$ cat config.mk
export PLATFORM = ihp-sg13g2
export DESIGN_NAME = multi_rate_divider
export DESIGN_NICKNAME = d
export VERILOG_FILES = /design/src/rtl/freq_div_pkg.sv /design/src/rtl/switch_sync.sv /design/src/rtl/multi_rate_divider.sv
export SDC_FILE = /design/constraint.sdc
export NUM_CORES = 1
export LEC_CHECK = 0
export BUFFER_PORTS_ARGS = -buffer_cell sg13g2_buf_2
export CAP_MARGIN = 30
export CORE_ASPECT_RATIO = 0.5
export CORE_MARGIN = 20
export CORE_UTILIZATION = 50
export DETAILED_ROUTE_END_ITERATION = 8
export PLACE_DENSITY = 0.79
export REMOVE_ABC_BUFFERS = 1
export SLEW_MARGIN = 20
export SYNTH_ARGS = -nofsm -noshare
export SYNTH_HDL_FRONTEND = slang
export SYNTH_SLANG_ARGS = --single-unit
$ cat constraint.sdc
create_clock -name clk -period 1.4 [get_ports clk]
set_input_delay 0.35 -clock clk [delete_from_list [all_inputs] [get_ports clk]]
set_output_delay 0.35 -clock clk [all_outputs]
set_load 0.005 [all_outputs]
$ cat src/rtl/freq_div_pkg.sv
// rtl/freq_div_pkg.sv - shared types, defaults and divisor helper for the multi-rate divider
package freq_div_pkg;

   typedef enum logic [1:0] {
      OFF  = 2'd0,
      RUN  = 2'd1,
      PEND = 2'd2
   } div_state_t;

   localparam int DEF_CLK_HZ = 50_000_000;
   localparam int DEF_NRATES = 3;
   localparam int DEF_RATE_HZ [DEF_NRATES] = '{1, 20, 60};

   function automatic int div_of(int clk_hz, int rate_hz);
      return (rate_hz > 0) ? clk_hz / rate_hz : 0;
   endfunction

endpackage

$ cat src/rtl/switch_sync.sv
// rtl/switch_sync.sv - two-flop synchroniser for slow asynchronous switch inputs
module switch_sync #(
   parameter int WIDTH = 4
) (
   input  logic             clk,
   input  logic             i_rst_n,
   input  logic [WIDTH-1:0] i_d,
   output logic [WIDTH-1:0] o_q
);

   logic [WIDTH-1:0] r_meta;
   logic [WIDTH-1:0] r_sync;

   always_ff @(posedge clk or negedge i_rst_n) begin
      if (!i_rst_n) begin
         r_meta <= '0;
         r_sync <= '0;
      end else begin
         r_meta <= i_d;
         r_sync <= r_meta;
      end
   end

   assign o_q = r_sync;

endmodule

$ cat src/rtl/multi_rate_divider.sv
// rtl/multi_rate_divider.sv - selectable-rate tick / square-wave generator
// Rate and mode changes are deferred to a period boundary so neither output ever shows a runt.
module multi_rate_divider
   import freq_div_pkg::*;
#(
   parameter int CLK_HZ           = DEF_CLK_HZ,
   parameter int NRATES           = DEF_NRATES,
   parameter int RATE_HZ [NRATES] = DEF_RATE_HZ,
   parameter int NBITS            = $clog2(CLK_HZ)
) (
   input  logic              clk,
   input  logic              _rst,
   input  logic [NRATES-1:0] sel,
   input  logic              mode_square,
   output logic              tick,
   output logic              wave,
   output logic [NRATES-1:0] led,
   output logic              active,
   output logic              sel_err
);

   localparam int IW = (NRATES > 1) ? $clog2(NRATES) : 1;

   logic [NBITS-1:0] w_dm1  [NRATES];
   logic [NBITS-1:0] w_half [NRATES];

   for (genvar g = 0; g < NRATES; g++) begin : g_rate
      localparam int D = div_of(CLK_HZ, RATE_HZ[g]);
      if (RATE_HZ[g] <= 0 || D < 2 || longint'(D - 1) >= (longint'(1) << NBITS)) begin : g_bad
         $error("multi_rate_divider: rate %0d yields unusable divisor %0d", g, D);
      end
      assign w_dm1[g]  = NBITS'(D - 1);
      assign w_half[g] = NBITS'(D / 2);
   end

   logic [NRATES:0]   w_sync;
   logic [NRATES-1:0] w_sel_s;
   logic              w_mode_s;

   switch_sync #(.WIDTH(NRATES + 1)) u_sync (
      .clk     (clk),
      .i_rst_n (_rst),
      .i_d     ({mode_square, sel}),
      .o_q     (w_sync)
   );

   assign w_sel_s  = w_sync[NRATES-1:0];
   assign w_mode_s = w_sync[NRATES];

   div_state_t        r_state;
   logic [IW-1:0]     r_cur;
   logic              r_mode;
   logic [IW-1:0]     r_pidx;
   logic              r_pmode;
   logic [NBITS-1:0]  r_cnt;
   logic              r_tick;
   logic              r_wave;
   logic [NRATES-1:0] r_led;
   logic              r_active;
   logic              r_sel_err;

   logic [IW-1:0]     w_idx;
   logic              w_multi;
   logic              w_legal;
   logic              w_differs;
   logic              w_wrap;
   logic [NBITS-1:0]  w_cnt_inc;
   logic [NBITS-1:0]  w_half_cur;

   always_comb begin
      w_idx = '0;
      for (int i = 0; i < NRATES; i++) begin
         if (w_sel_s[i]) w_idx = IW'(i);
      end
   end

   // x & (x-1) clears the lowest set bit: non-zero means more than one switch is on
   assign w_multi    = (w_sel_s & (w_sel_s - NRATES'(1))) != '0;
   assign w_legal    = (w_sel_s != '0) && !w_multi;
   assign w_differs  = (w_idx != r_cur) || (w_mode_s != r_mode);
   assign w_wrap     = (r_cnt == w_dm1[r_cur]);
   assign w_cnt_inc  = r_cnt + NBITS'(1);
   assign w_half_cur = w_half[r_cur];

   always_ff @(posedge clk or negedge _rst) begin
      if (!_rst) begin
         r_state   <= OFF;
         r_cur     <= '0;
         r_mode    <= 1'b0;
         r_pidx    <= '0;
         r_pmode   <= 1'b0;
         r_cnt     <= '0;
         r_tick    <= 1'b0;
         r_wave    <= 1'b0;
         r_led     <= '0;
         r_active  <= 1'b0;
         r_sel_err <= 1'b0;
      end else begin
         r_sel_err <= w_multi;
         r_tick    <= 1'b0;
         case (r_state)
            OFF: begin
               if (w_legal) begin
                  r_state  <= RUN;
                  r_cur    <= w_idx;
                  r_mode   <= w_mode_s;
                  r_cnt    <= '0;
                  r_led    <= NRATES'(1) << w_idx;
                  r_active <= 1'b1;
                  r_wave   <= w_mode_s;
               end
            end
            RUN, PEND: begin
               if (w_sel_s == '0) begin
                  r_state  <= OFF;
                  r_cnt    <= '0;
                  r_led    <= '0;
                  r_active <= 1'b0;
                  r_wave   <= 1'b0;
               end else begin
                  if (w_legal && (r_state == PEND || w_differs)) begin
                     r_pidx  <= w_idx;
                     r_pmode <= w_mode_s;
                  end
                  if (w_wrap) begin
                     // cnt restarts at 0, which is the high phase in square mode and the tick in pulse mode
                     r_cnt  <= '0;
                     r_tick <= 1'b1;
                     r_wave <= 1'b1;
                     if (r_state == PEND) begin
                        r_state <= RUN;
                        r_cur   <= r_pidx;
                        r_mode  <= r_pmode;
                        r_led   <= NRATES'(1) << r_pidx;
                     end else if (w_legal && w_differs) begin
                        r_state <= PEND;
                     end
                  end else begin
                     r_cnt  <= w_cnt_inc;
                     r_wave <= r_mode && (w_cnt_inc < w_half_cur);
                     if (w_legal && w_differs) r_state <= PEND;
                  end
               end
            end
            default: r_state <= OFF;
         endcase
      end
   end

   assign tick    = r_tick;
   assign wave    = r_wave;
   assign led     = r_led;
   assign active  = r_active;
   assign sel_err = r_sel_err;

endmodule

**Word level (Yosys, flattened, before mapping)**

Cells that the tools add are included.

- Add/subtract/negate cells: 2
- $lt $le $gt $ge: 2
- Equality and inequality tests: 12
- Shift operators: 2
- Muxes and demuxes: 42
- Bitwise gates (word level): 3
- Reductions and logical operators: 18

Operators by type and width:

| cell | count |
|---|---|
| two-way mux 26 bit | 7 |
| binary-select mux 26 bit (select 2 bit) | 2 |
| one-hot mux 26 bit (2 select lines) | 1 |
| adder 26 x 1 -> 26 bit (second input constant) | 1 |
| == test 26 bit | 1 |
| < comparator 26 bit | 1 |
| two-way mux 2 bit | 10 |
| two-way mux 1 bit | 12 |
| two-way mux 3 bit | 4 |
| inequality test 2 bit (second input constant) | 5 |
| one-hot mux 2 bit (2 select lines) | 2 |
| inequality test 3 bit (second input constant) | 2 |
| one-hot mux 1 bit (2 select lines) | 3 |
| one-hot mux 3 bit (2 select lines) | 1 |
| AND reduction 3 bit | 2 |
| nonzero test 3 bit | 2 |
| << shifter 1 x 2 -> 3 bit (first input constant) | 2 |
| AND reduction 5 bit | 1 |
| logical AND 1 bit | 4 |
| AND reduction 4 bit | 1 |
| bitwise AND 3 bit | 1 |
| greater-or-equal comparator 3 bit (second input constant) | 1 |
| zero test 3 bit | 1 |
| NOT 2 -> 3 bit | 1 |
| 12 further kinds | 13 |

- Bits in registers: 49
- Input bits: 6

**Longest topological paths before layout**

Gate-level depths: netlist (run 1).

- Word-level depth: 11
- Depth in mapped cells: 12
- Gate-level depth less buffers: 8

**Hierarchy**

Synthesis (run 1) repeated with hierarchy kept, for this count alone.

- Cells, all modules: 450
- Area, all modules: 6723.6 sq um

Modules (own cells, without submodules):

| module | times used | cells an instance | area an instance (sq um) | seq. area each (sq um) |
|---|---|---|---|---|
| multi_rate_divider | 1 | 442 | 6331.7 | 2008.5 |
| switch_sync | 1 | 8 | 391.9 | 391.9 |

**Least setup slack after synthesis (run 1)**

OpenSTA, ideal clock, no wires.

- Path type: reg2reg
- From: register r_cnt[5]
- To: register r_wave (netlist: wave)
- Setup time: 122 ps
- Arrival time: 1380 ps
- Data required time: 1278 ps
- Setup slack: -102 ps
- Stages on the path, launching flop included: 12
- Buffers on the path: 3
- Cell sequence: dfrbpq_1 buf_16 nand4_1 buf_4 or3_1 buf_4 nor4_2 xnor2_1 a22oi_1 and2_1 a221oi_1 nand2_1

- Word-level cells in the longest chain between the ends: 6

RTL lines:

| item | line | text |
|---|---|---|
| from (decl) | multi_rate_divider.sv:55 | `logic [NBITS-1:0] r_cnt;` |
| from (signal assigned) | multi_rate_divider.sv:139 | `r_cnt <= w_cnt_inc;` |
| adder 26 x 1 -> 26 bit | multi_rate_divider.sv:82 | `assign w_cnt_inc = r_cnt + NBITS'(1);` |
| < comparator 26 bit | multi_rate_divider.sv:140 | `r_wave <= r_mode && (w_cnt_inc < w_half_cur);` |
| logical AND 1 bit | multi_rate_divider.sv:140 |  |
| two-way mux 1 bit * | multi_rate_divider.sv:125 | `if (w_wrap) begin` |
| two-way mux 1 bit * | multi_rate_divider.sv:114 | `if (w_sel_s == '0) begin` |
| one-hot mux 1 bit (2 select lines) * | multi_rate_divider.sv:101 | `case (r_state)` |
| to (signal assigned) | multi_rate_divider.sv:110 | `r_wave <= w_mode_s;` |
| to (signal assigned) | multi_rate_divider.sv:140 |  |
| to (decl) | multi_rate_divider.sv:57 | `logic r_wave;` |

Mark *: on every way between the ends. The rest lies on a longest branch, timed or not.
A chain may end at the register's enable or synchronous reset.

**Worst setup path in the final report (run 1)**

- From: register r_cnt[6]
- To: register r_led[2] (netlist: led[2])

- Word-level cells in the longest chain between the ends: 3

RTL lines:

| item | line | text |
|---|---|---|
| == test 26 bit | multi_rate_divider.sv:81 | `assign w_wrap = (r_cnt == w_dm1[r_cur]);` |
| inequality test 3 bit (no line) | - |  |
| AND reduction 4 bit (no line) | - |  |
| to (signal assigned) | multi_rate_divider.sv:108 | `r_led <= NRATES'(1) << w_idx;` |
| to (signal assigned) | multi_rate_divider.sv:134 | `r_led <= NRATES'(1) << r_pidx;` |
| to (decl) | multi_rate_divider.sv:58 | `logic [NRATES-1:0] r_led;` |

No other way between the ends.

==> results.tsv, run 1 <==
stage	metric	value	unit
status	outcome	complete, but fails checks	
status	failing checks	negative setup slack	
setup_path	crit path kind	reg -> reg	
synth	syn avg cell area	14.3	um2
synth	sequential area share after synthesis	35.0	%
sta	Slew @ Worst Pin	0.264	ns
drt	# DRC	0	
place	placed insts	599	
clock_network	CTS root buf	buf_8	
global_routing	vias in the first global route	3894	
setup_path	CP max stage cell	dfrbpq_2	
drt	Vias	4124	
place	DP Wirelength	11200	um
sta	RSZ-0062 raised after global routing	true	
setup_path	buffers and inverters on the worst path	3	
final_layout	Cell Count, Final, Fillers Out	634	
sta	min Tclk post-route	1.61	ns
clock_network	CTS H-tree lvls	3	
setup_path	slowest cell delay on critical path	0.20	ns
synth	synthesized flop and latch total	49	
sta	Pins Over Slew Limit	0	
sta	Peak Freq	620	MHz
sta	number of max-fanout violations in the final report	0	
final_layout	fraction of layout cells with a size suffix above 1	19.1	%
floorplanning	Rows	21	
final_layout	final core occ	63.6	%
drt	Vias/cell	6.50	
clock_network	clock buffer depth	2	
global_routing	gr ovfl total	0	
final_layout	Syn-to-layout area delta	21.5	%
clock_network	CTS Hold Bufs	0	
pwr	LEAKAGE	0.360	uW
clock_network	Worst-path clk slew	0.03	ns
synth	Synth cell types	35	
setup_path	cell count along the critical path	11	
job	# Max-Cap Violations	0	
setup_path	delay-heaviest family, CP	simple AND/OR/NAND/NOR gates	
drt	drt first-iter violations	348	
setup_path	Worst setup EP type	flop	
floorplanning	Die H	123	um
hold_path	worst min path class	reg -> reg	
floorplanning	area of the die	0.0253	mm2
global_routing	first-pass GRT wire length	24000	um
drt	Post-Route WL	15500	um
clock_network	Sink Count	49	
setup_path	CP cell instances	buf_8 > and4_1 > nand4_1 > a221oi_1 > nand3_1 > buf_4 > nand3_1 > o21ai_1 > o21ai_1 > buf_2 > mux2_1	
floorplanning	Tapcells	0	
sta	Setup Viol. Count Final	29	
clock_network	CTS tree	built	
synth	Primary FF master, synth	dfrbpq_1	
drt	final antenna-violating net count	0	
global_routing	largest net degree at the start of global routing	9	
place	Placer Congestion	0.501	
synth	Post-Syn Instances	480	
sta	setup ws final	-0.213	ns
final_layout	Final nets	635	
sta	Final Hold Viols	0	
setup_path	critical path peak fanout	4	
synth	Synthesis Warnings	1	
sta	Min Hold Slack	0.193	ns
place	PortBufs	12	
clock_network	Clk Latency, worst-skew pair	0.18	ns
floorplanning	width of the die	206	um
floorplanning	core area	0.0131	mm2
setup_path	Worst Setup Start Kind	flop	
setup_path	WP data arrival	1.67	ns
sta	Final period util	115	%
clock_network	CTS Buf Count	9	
setup_path	CP startpoint	r_cnt[6]$_DFFE_PN0P_	
setup_path	Reg2Reg Depth	11	
global_routing	gr usage total	7.93	%
sta	Setup Skew	0.00514	ns
pwr	VDD IR-drop max	12.5	mV
drt	Wirelength per Cell	24.4	um
hold_path	hold depth	0	
synth	mapped cell area	0.00687	mm2
global_routing	antenna violations before repair	0	
sta	Max-slew headroom	89.5	%
floorplanning	Initial Util	52.4	%
drt	DR pass1 iterations	5	
pwr	power per cell area	737	mW/mm2
floorplanning	Top Ports	13	
final_layout	n_diodes	0	
hold_path	hold_sp	u_sync.r_meta[1]$_DFF_PN0_	
setup_path	critical path required time	1.46	ns
setup_path	Critical R2R Launch	r_cnt[6]$_DFFE_PN0P_	
kinds of logic after synthesis:
family / after synthesis / share of synthesized area (%)
simple gates: 213 / 29.3
xor+xnor: 13 / 2.75
mux: 11 / 2.91
flops: 49 / 35.0
compound gates: 119 / 17.0
buf+inv: 75 / 13.1
power breakdown:
group | switching, uW | total [uW] | internal [uW]
clock | 376 | 865 | 488
sequential | 110 | 2310 | 2200
combinational | 1460 | 2970 | 1510
state kept, by name, summed over array words and instances, names as in the netlist:
signal         flops
led                3
active             1
r_state            2
r_mode             1
wave               1
u_sync.o_q         4
r_cnt             26
sel_err            1
r_pmode            1
tick               1
r_pidx             2
r_cur              2
u_sync.r_meta      4
per-layer routing:
metal | vias to the layer above | track usage (%) | wire length (um)
Metal1 | 2025 | - | -
Metal2 | 1871 | 18.7 | 7210
Metal3 | 220 | 13.4 | 6900
Metal4 | 8 | 0.228 | 1290
Metal5 | - | 0 | 50
repair_timing:
item                       in CTS  in global routing
gates cloned                    0                  0
pin swaps                      25                 28
setup endpoints to repair      30                 34
hold endpoints to repair        0                  0
gates resized for setup        33                 34
setup buffers                  14                  9
final timing paths:
kind                                                end  slack (ns)
worst max-delay path                 led[2]$_DFFE_PN0P_       -0.21
worst min-delay path            u_sync.o_q[1]$_DFF_PN0_        0.19
worst max register to register       led[2]$_DFFE_PN0P_       -0.21
worst min register to register  u_sync.o_q[1]$_DFF_PN0_        0.19
max in group asynchronous          r_cnt[7]$_DFFE_PN0P_        0.64
min in group asynchronous             sel_err$_DFF_PN0_        0.38
metrics by stage:
step	power, uW	instance area (um2)	setup WS (ns)	setup TNS [ns]
after CTS	5930	8100	-0.193	-4.59
after global routing	6420	8340	-0.294	-7.27
final	6150	8340	-0.213	-4.84
after detailed placement	4660	7540	-0.264	-6.12
after global placement	4610	7540	-0.236	-4.98
after floorplan	3550	6070	-0.508	-10.04
cells in the mapped netlist (all sizes together) (6+ instances only):
library cell / n / share of area, %
o21ai: 65 / 8.6
buf: 55 / 12
dfrbpq: 49 / 35
nor2: 46 / 5.0
a21oi: 32 / 4.2
nand2: 32 / 3.4
nand3: 27 / 3.6
inv: 20 / 1.6
nand4: 18 / 2.9
nor3: 17 / 2.6
nand2b: 14 / 1.8
and2: 12 / 1.6
a221oi: 11 / 2.3
mux2: 11 / 2.9
nor4: 11 / 2.4
or2: 9 / 1.2
a22oi: 8 / 1.3
or3: 7 / 1.3
xnor2: 7 / 1.5
nor2b: 6 / 0.85
xor2: 6 / 1.3
layout by cell type, fill, tap and decap left out, types with 8 or more instances in the layout:
cell      Yosys  layout
buf_8         9      23
nor2_2        2      11
nand2b_1     14      14
a21oi_2       0       9
nor2_1       44      35
a21oi_1      32      23
a22oi_1       8       8
nand2_1      32      31
dfrbpq_2      0       9
o21ai_1      65      65
mux2_1       11      11
and2_1       12      11
nand3_1      27      27
or2_1         9       9
nor3_1       14      11
inv_1        20      27
nand4_1      18      18
a221oi_1     11      11
buf_1        11     126
buf_4         7       8
buf_2        24      42
dfrbpq_1     49      40
cell type report:
class / instances / area [um2]
multi-input cells: 356 / 3690
clock buffers: 9 / 212
clock inverters: 7 / 38.1
inverters: 20 / 109
repair buffers: 193 / 1880
fillers: 638 / 4770
flip-flops and latches: 49 / 2420
(Power assumes the default switching activity.)
==> inputs of run 2 (changes only) <==
--- a/config.mk
+++ b/config.mk
@@ -12,6 +12,7 @@
 export CORE_UTILIZATION = 50
 export DETAILED_ROUTE_END_ITERATION = 8
 export PLACE_DENSITY = 0.79
+export RECOVER_POWER = 50
 export REMOVE_ABC_BUFFERS = 1
 export SLEW_MARGIN = 20
 export SYNTH_ARGS = -nofsm -noshare
==> run 2 against run 1 <==
  * The flow still finishes with violations (negative setup slack)
  * Register-to-register slack lost 0.02 ns
  * Clock power is essentially flat
  * Critical path type unchanged
  * Count of clock-buffer cells in the layout stayed put
  * Total power about the same
==> results.tsv, run 2 (synthesized netlist as in run 1, its figures left out) <==
stage	metric	value	unit	change
status	outcome	complete, but fails checks		
status	failing checks	negative setup slack		
setup_path	critical path peak fanout	5		+1
sta	Max-slew headroom	89.6	%	+0.096 points
drt	final antenna-violating net count	0		unchanged
drt	Post-Route WL	15500	um	about the same
final_layout	number of fill cells in the layout	640		+0.31%
hold_path	Hold Crit Endpoint	u_sync.o_q[1]$_DFF_PN0_		
clock_network	Worst-path clk slew	0.03	ns	about the same
clock_network	CTS root buf	buf_8		
final_layout	most frequent cells in the layout	129 x buf_1, 65 x o21ai_1, 40 x dfrbpq_1		
floorplanning	core area	0.0131	mm2	unchanged
clock_network	CTS Hold Bufs	0		unchanged
setup_path	critical path required time	1.46	ns	about the same
sta	Final Hold Viols	0		unchanged
sta	min Tclk post-route	1.63	ns	+0.0176 ns
final_layout	most common cell after layout, fill and taps aside	buf_1		
setup_path	Reg2Reg Setup Slack	-0.23	ns	-0.02 ns
drt	DR pass1 iterations	5		unchanged
hold_path	hold depth	0		unchanged
place	PortBufs	12		unchanged
setup_path	Critical R2R Launch	r_cnt[6]$_DFFE_PN0P_		
sta	Min Hold Slack	0.193	ns	-0.000566 ns
floorplanning	Top Ports	13		unchanged
floorplanning	Die H	123	um	unchanged
drt	Vias	4167		+1.0%
sta	Peak Freq	613	MHz	-1.1%
setup_path	WP data arrival	1.69	ns	+0.02 ns
final_layout	design area	0.00834	mm2	about the same
drt	# DRC	0		unchanged
place	Placer Congestion	0.501		unchanged
clock_network	CTS tree	built		
clock_network	Clk Latency, worst-skew pair	0.18	ns	about the same
clock_network	clock buffer depth	2		unchanged
global_routing	first-pass GRT wire length	24000	um	unchanged
drt	Vias/cell	6.57		+1.0%
place	Setup WS pre-CTS	-0.264	ns	unchanged
sta	setup ws final	-0.230	ns	-0.0176 ns
final_layout	fraction of layout cells with a size suffix above 1	18.6	%	-0.47 points
sta	Setup Skew	0.00584	ns	+0.000693 ns
clock_network	Sink Count	49		unchanged
global_routing	vias in the first global route	3894		unchanged
job	# Max-Cap Violations	0		unchanged
clock_network	CTS H-tree lvls	3		unchanged
final_layout	area occupied by multi-input gates	0.00369	mm2	unchanged
drt	Wirelength per Cell	24.4	um	about the same
global_routing	largest net degree at the start of global routing	9		unchanged
setup_path	Worst Setup Start Kind	flop		
hold_path	worst min path class	reg -> reg		
place	DP Wirelength	11200	um	unchanged
floorplanning	Tapcells	0		unchanged
sta	Slew @ Worst Pin	0.262	ns	-0.00241 ns
pwr	VDD IR-drop max	12.6	mV	+0.26%
sta	number of max-fanout violations in the final report	0		unchanged
floorplanning	Rows	21		unchanged
setup_path	Reg2Reg Depth	13		+2
setup_path	reg2reg end	r_cnt[15]$_DFFE_PN0P_		
final_layout	n_diodes	0		unchanged
final_layout	Syn-to-layout area delta	21.4	%	about the same
global_routing	antenna violations before repair	0		unchanged
global_routing	gr usage total	7.93	%	unchanged
place	DP Area	0.00754	mm2	unchanged
final_layout	Final nets	635		unchanged
floorplanning	area of the die	0.0253	mm2	unchanged
pwr	power per cell area	737	mW/mm2	about the same
sta	Pins Over Slew Limit	0		unchanged
hold_path	hold_sp	u_sync.r_meta[1]$_DFF_PN0_		
sta	Setup Viol. Count Final	30		+3.4%
sta	RSZ-0062 raised after global routing	true		
floorplanning	width of the die	206	um	unchanged
pwr	LEAKAGE	0.360	uW	about the same
global_routing	gr ovfl total	0		unchanged
sta	Final period util	116	%	+1.3 points
drt	drt first-iter violations	333		-4.3%
final_layout	Storage cell area	0.00242	mm2	unchanged
setup_path	Worst setup EP type	flop		
clock_network	CTS Buf Count	9		unchanged
floorplanning	Initial Util	52.4	%	unchanged
setup_path	crit path kind	reg -> reg		
final_layout	Largest register FFs	26		unchanged
final_layout	Largest Register	r_cnt		
## run 2: changes by cell type in the layout (fill, tap and decap cells not counted)
cell	before	now
buf_1	126	129
buf_2	42	39
## run 2: power breakdown
group	switching, uW	internal [uW]
clock network	377	488
registers	110	2200
logic	1460	1510
## run 2: per-stage QoR
stage	total power [uW]	util, %	TNS (ns)	std cells
finish	6150	63.6	-5.36	634
global route	6420	63.6	-7.27	634
CTS	5930	61.8	-4.59	629
detailed placement	4660	57.5	-6.12	599
global placement	4610	57.5	-4.98	599
floorplan	3550	-	-10.04	425
## run 2: worst max-delay path, stage by stage (launching register included)
cell	delay (ns)
dfrbpq_2	0.20
buf_8	0.08
and4_1	0.15
nand4_1	0.16
a221oi_1	0.22
nand3_1	0.11
buf_4	0.11
buf_8	0.07
nand2_2	0.04
buf_8	0.09
buf_8	0.07
nor2_2	0.03
o21ai_1	0.11
o21ai_1	0.06
## run 2: worst max-delay path by stage
stage                            start                    end  slack [ns]  cells past startpoint
2_1_floorplan  u_sync.o_q[1]$_DFF_PN0_       wave$_DFFE_PN0P_       -0.51                      6
3_3_place_gp      r_cnt[6]$_DFFE_PN0P_     led[1]$_DFFE_PN0P_       -0.24                     10
3_5_place_dp      r_cnt[6]$_DFFE_PN0P_  r_cnt[13]$_DFFE_PN0P_       -0.26                     10
4_1_cts           r_cnt[6]$_DFFE_PN0P_  r_cnt[22]$_DFFE_PN0P_       -0.19                     12
5_1_grt           r_cur[1]$_DFFE_PN0P_   r_cnt[9]$_DFFE_PN0P_       -0.29                     13
6_report          r_cnt[6]$_DFFE_PN0P_  r_cnt[15]$_DFFE_PN0P_       -0.23                     13
## run 2: layout make-up
class                      instances  share of cell area (%)
inverter                          20                    1.31
timing repair buffer             193                    22.5
sequential                        49                    29.0
clock buffer                       9                    2.55
clock inverter                     7                   0.457
multi-input combinational        356                    44.2
## run 2: timing repair
action,CTS,global route
endpoints found under the setup margin,30,34
setup buffers,14,9
pin swaps,25,28
resized for setup,33,34
## run 2: layer usage
| layer | GRT usage, % | share of wire, % | wire [um] | vias to the layer above |
|---|---|---|---|---|
| Metal5 | 0 | 0.61 | 94 | - |
| Metal4 | 0.228 | 8.2 | 1270 | 16 |
| Metal3 | 13.4 | 45 | 6900 | 241 |
| Metal2 | 18.7 | 47 | 7190 | 1886 |
| Metal1 | - | - | - | 2024 |
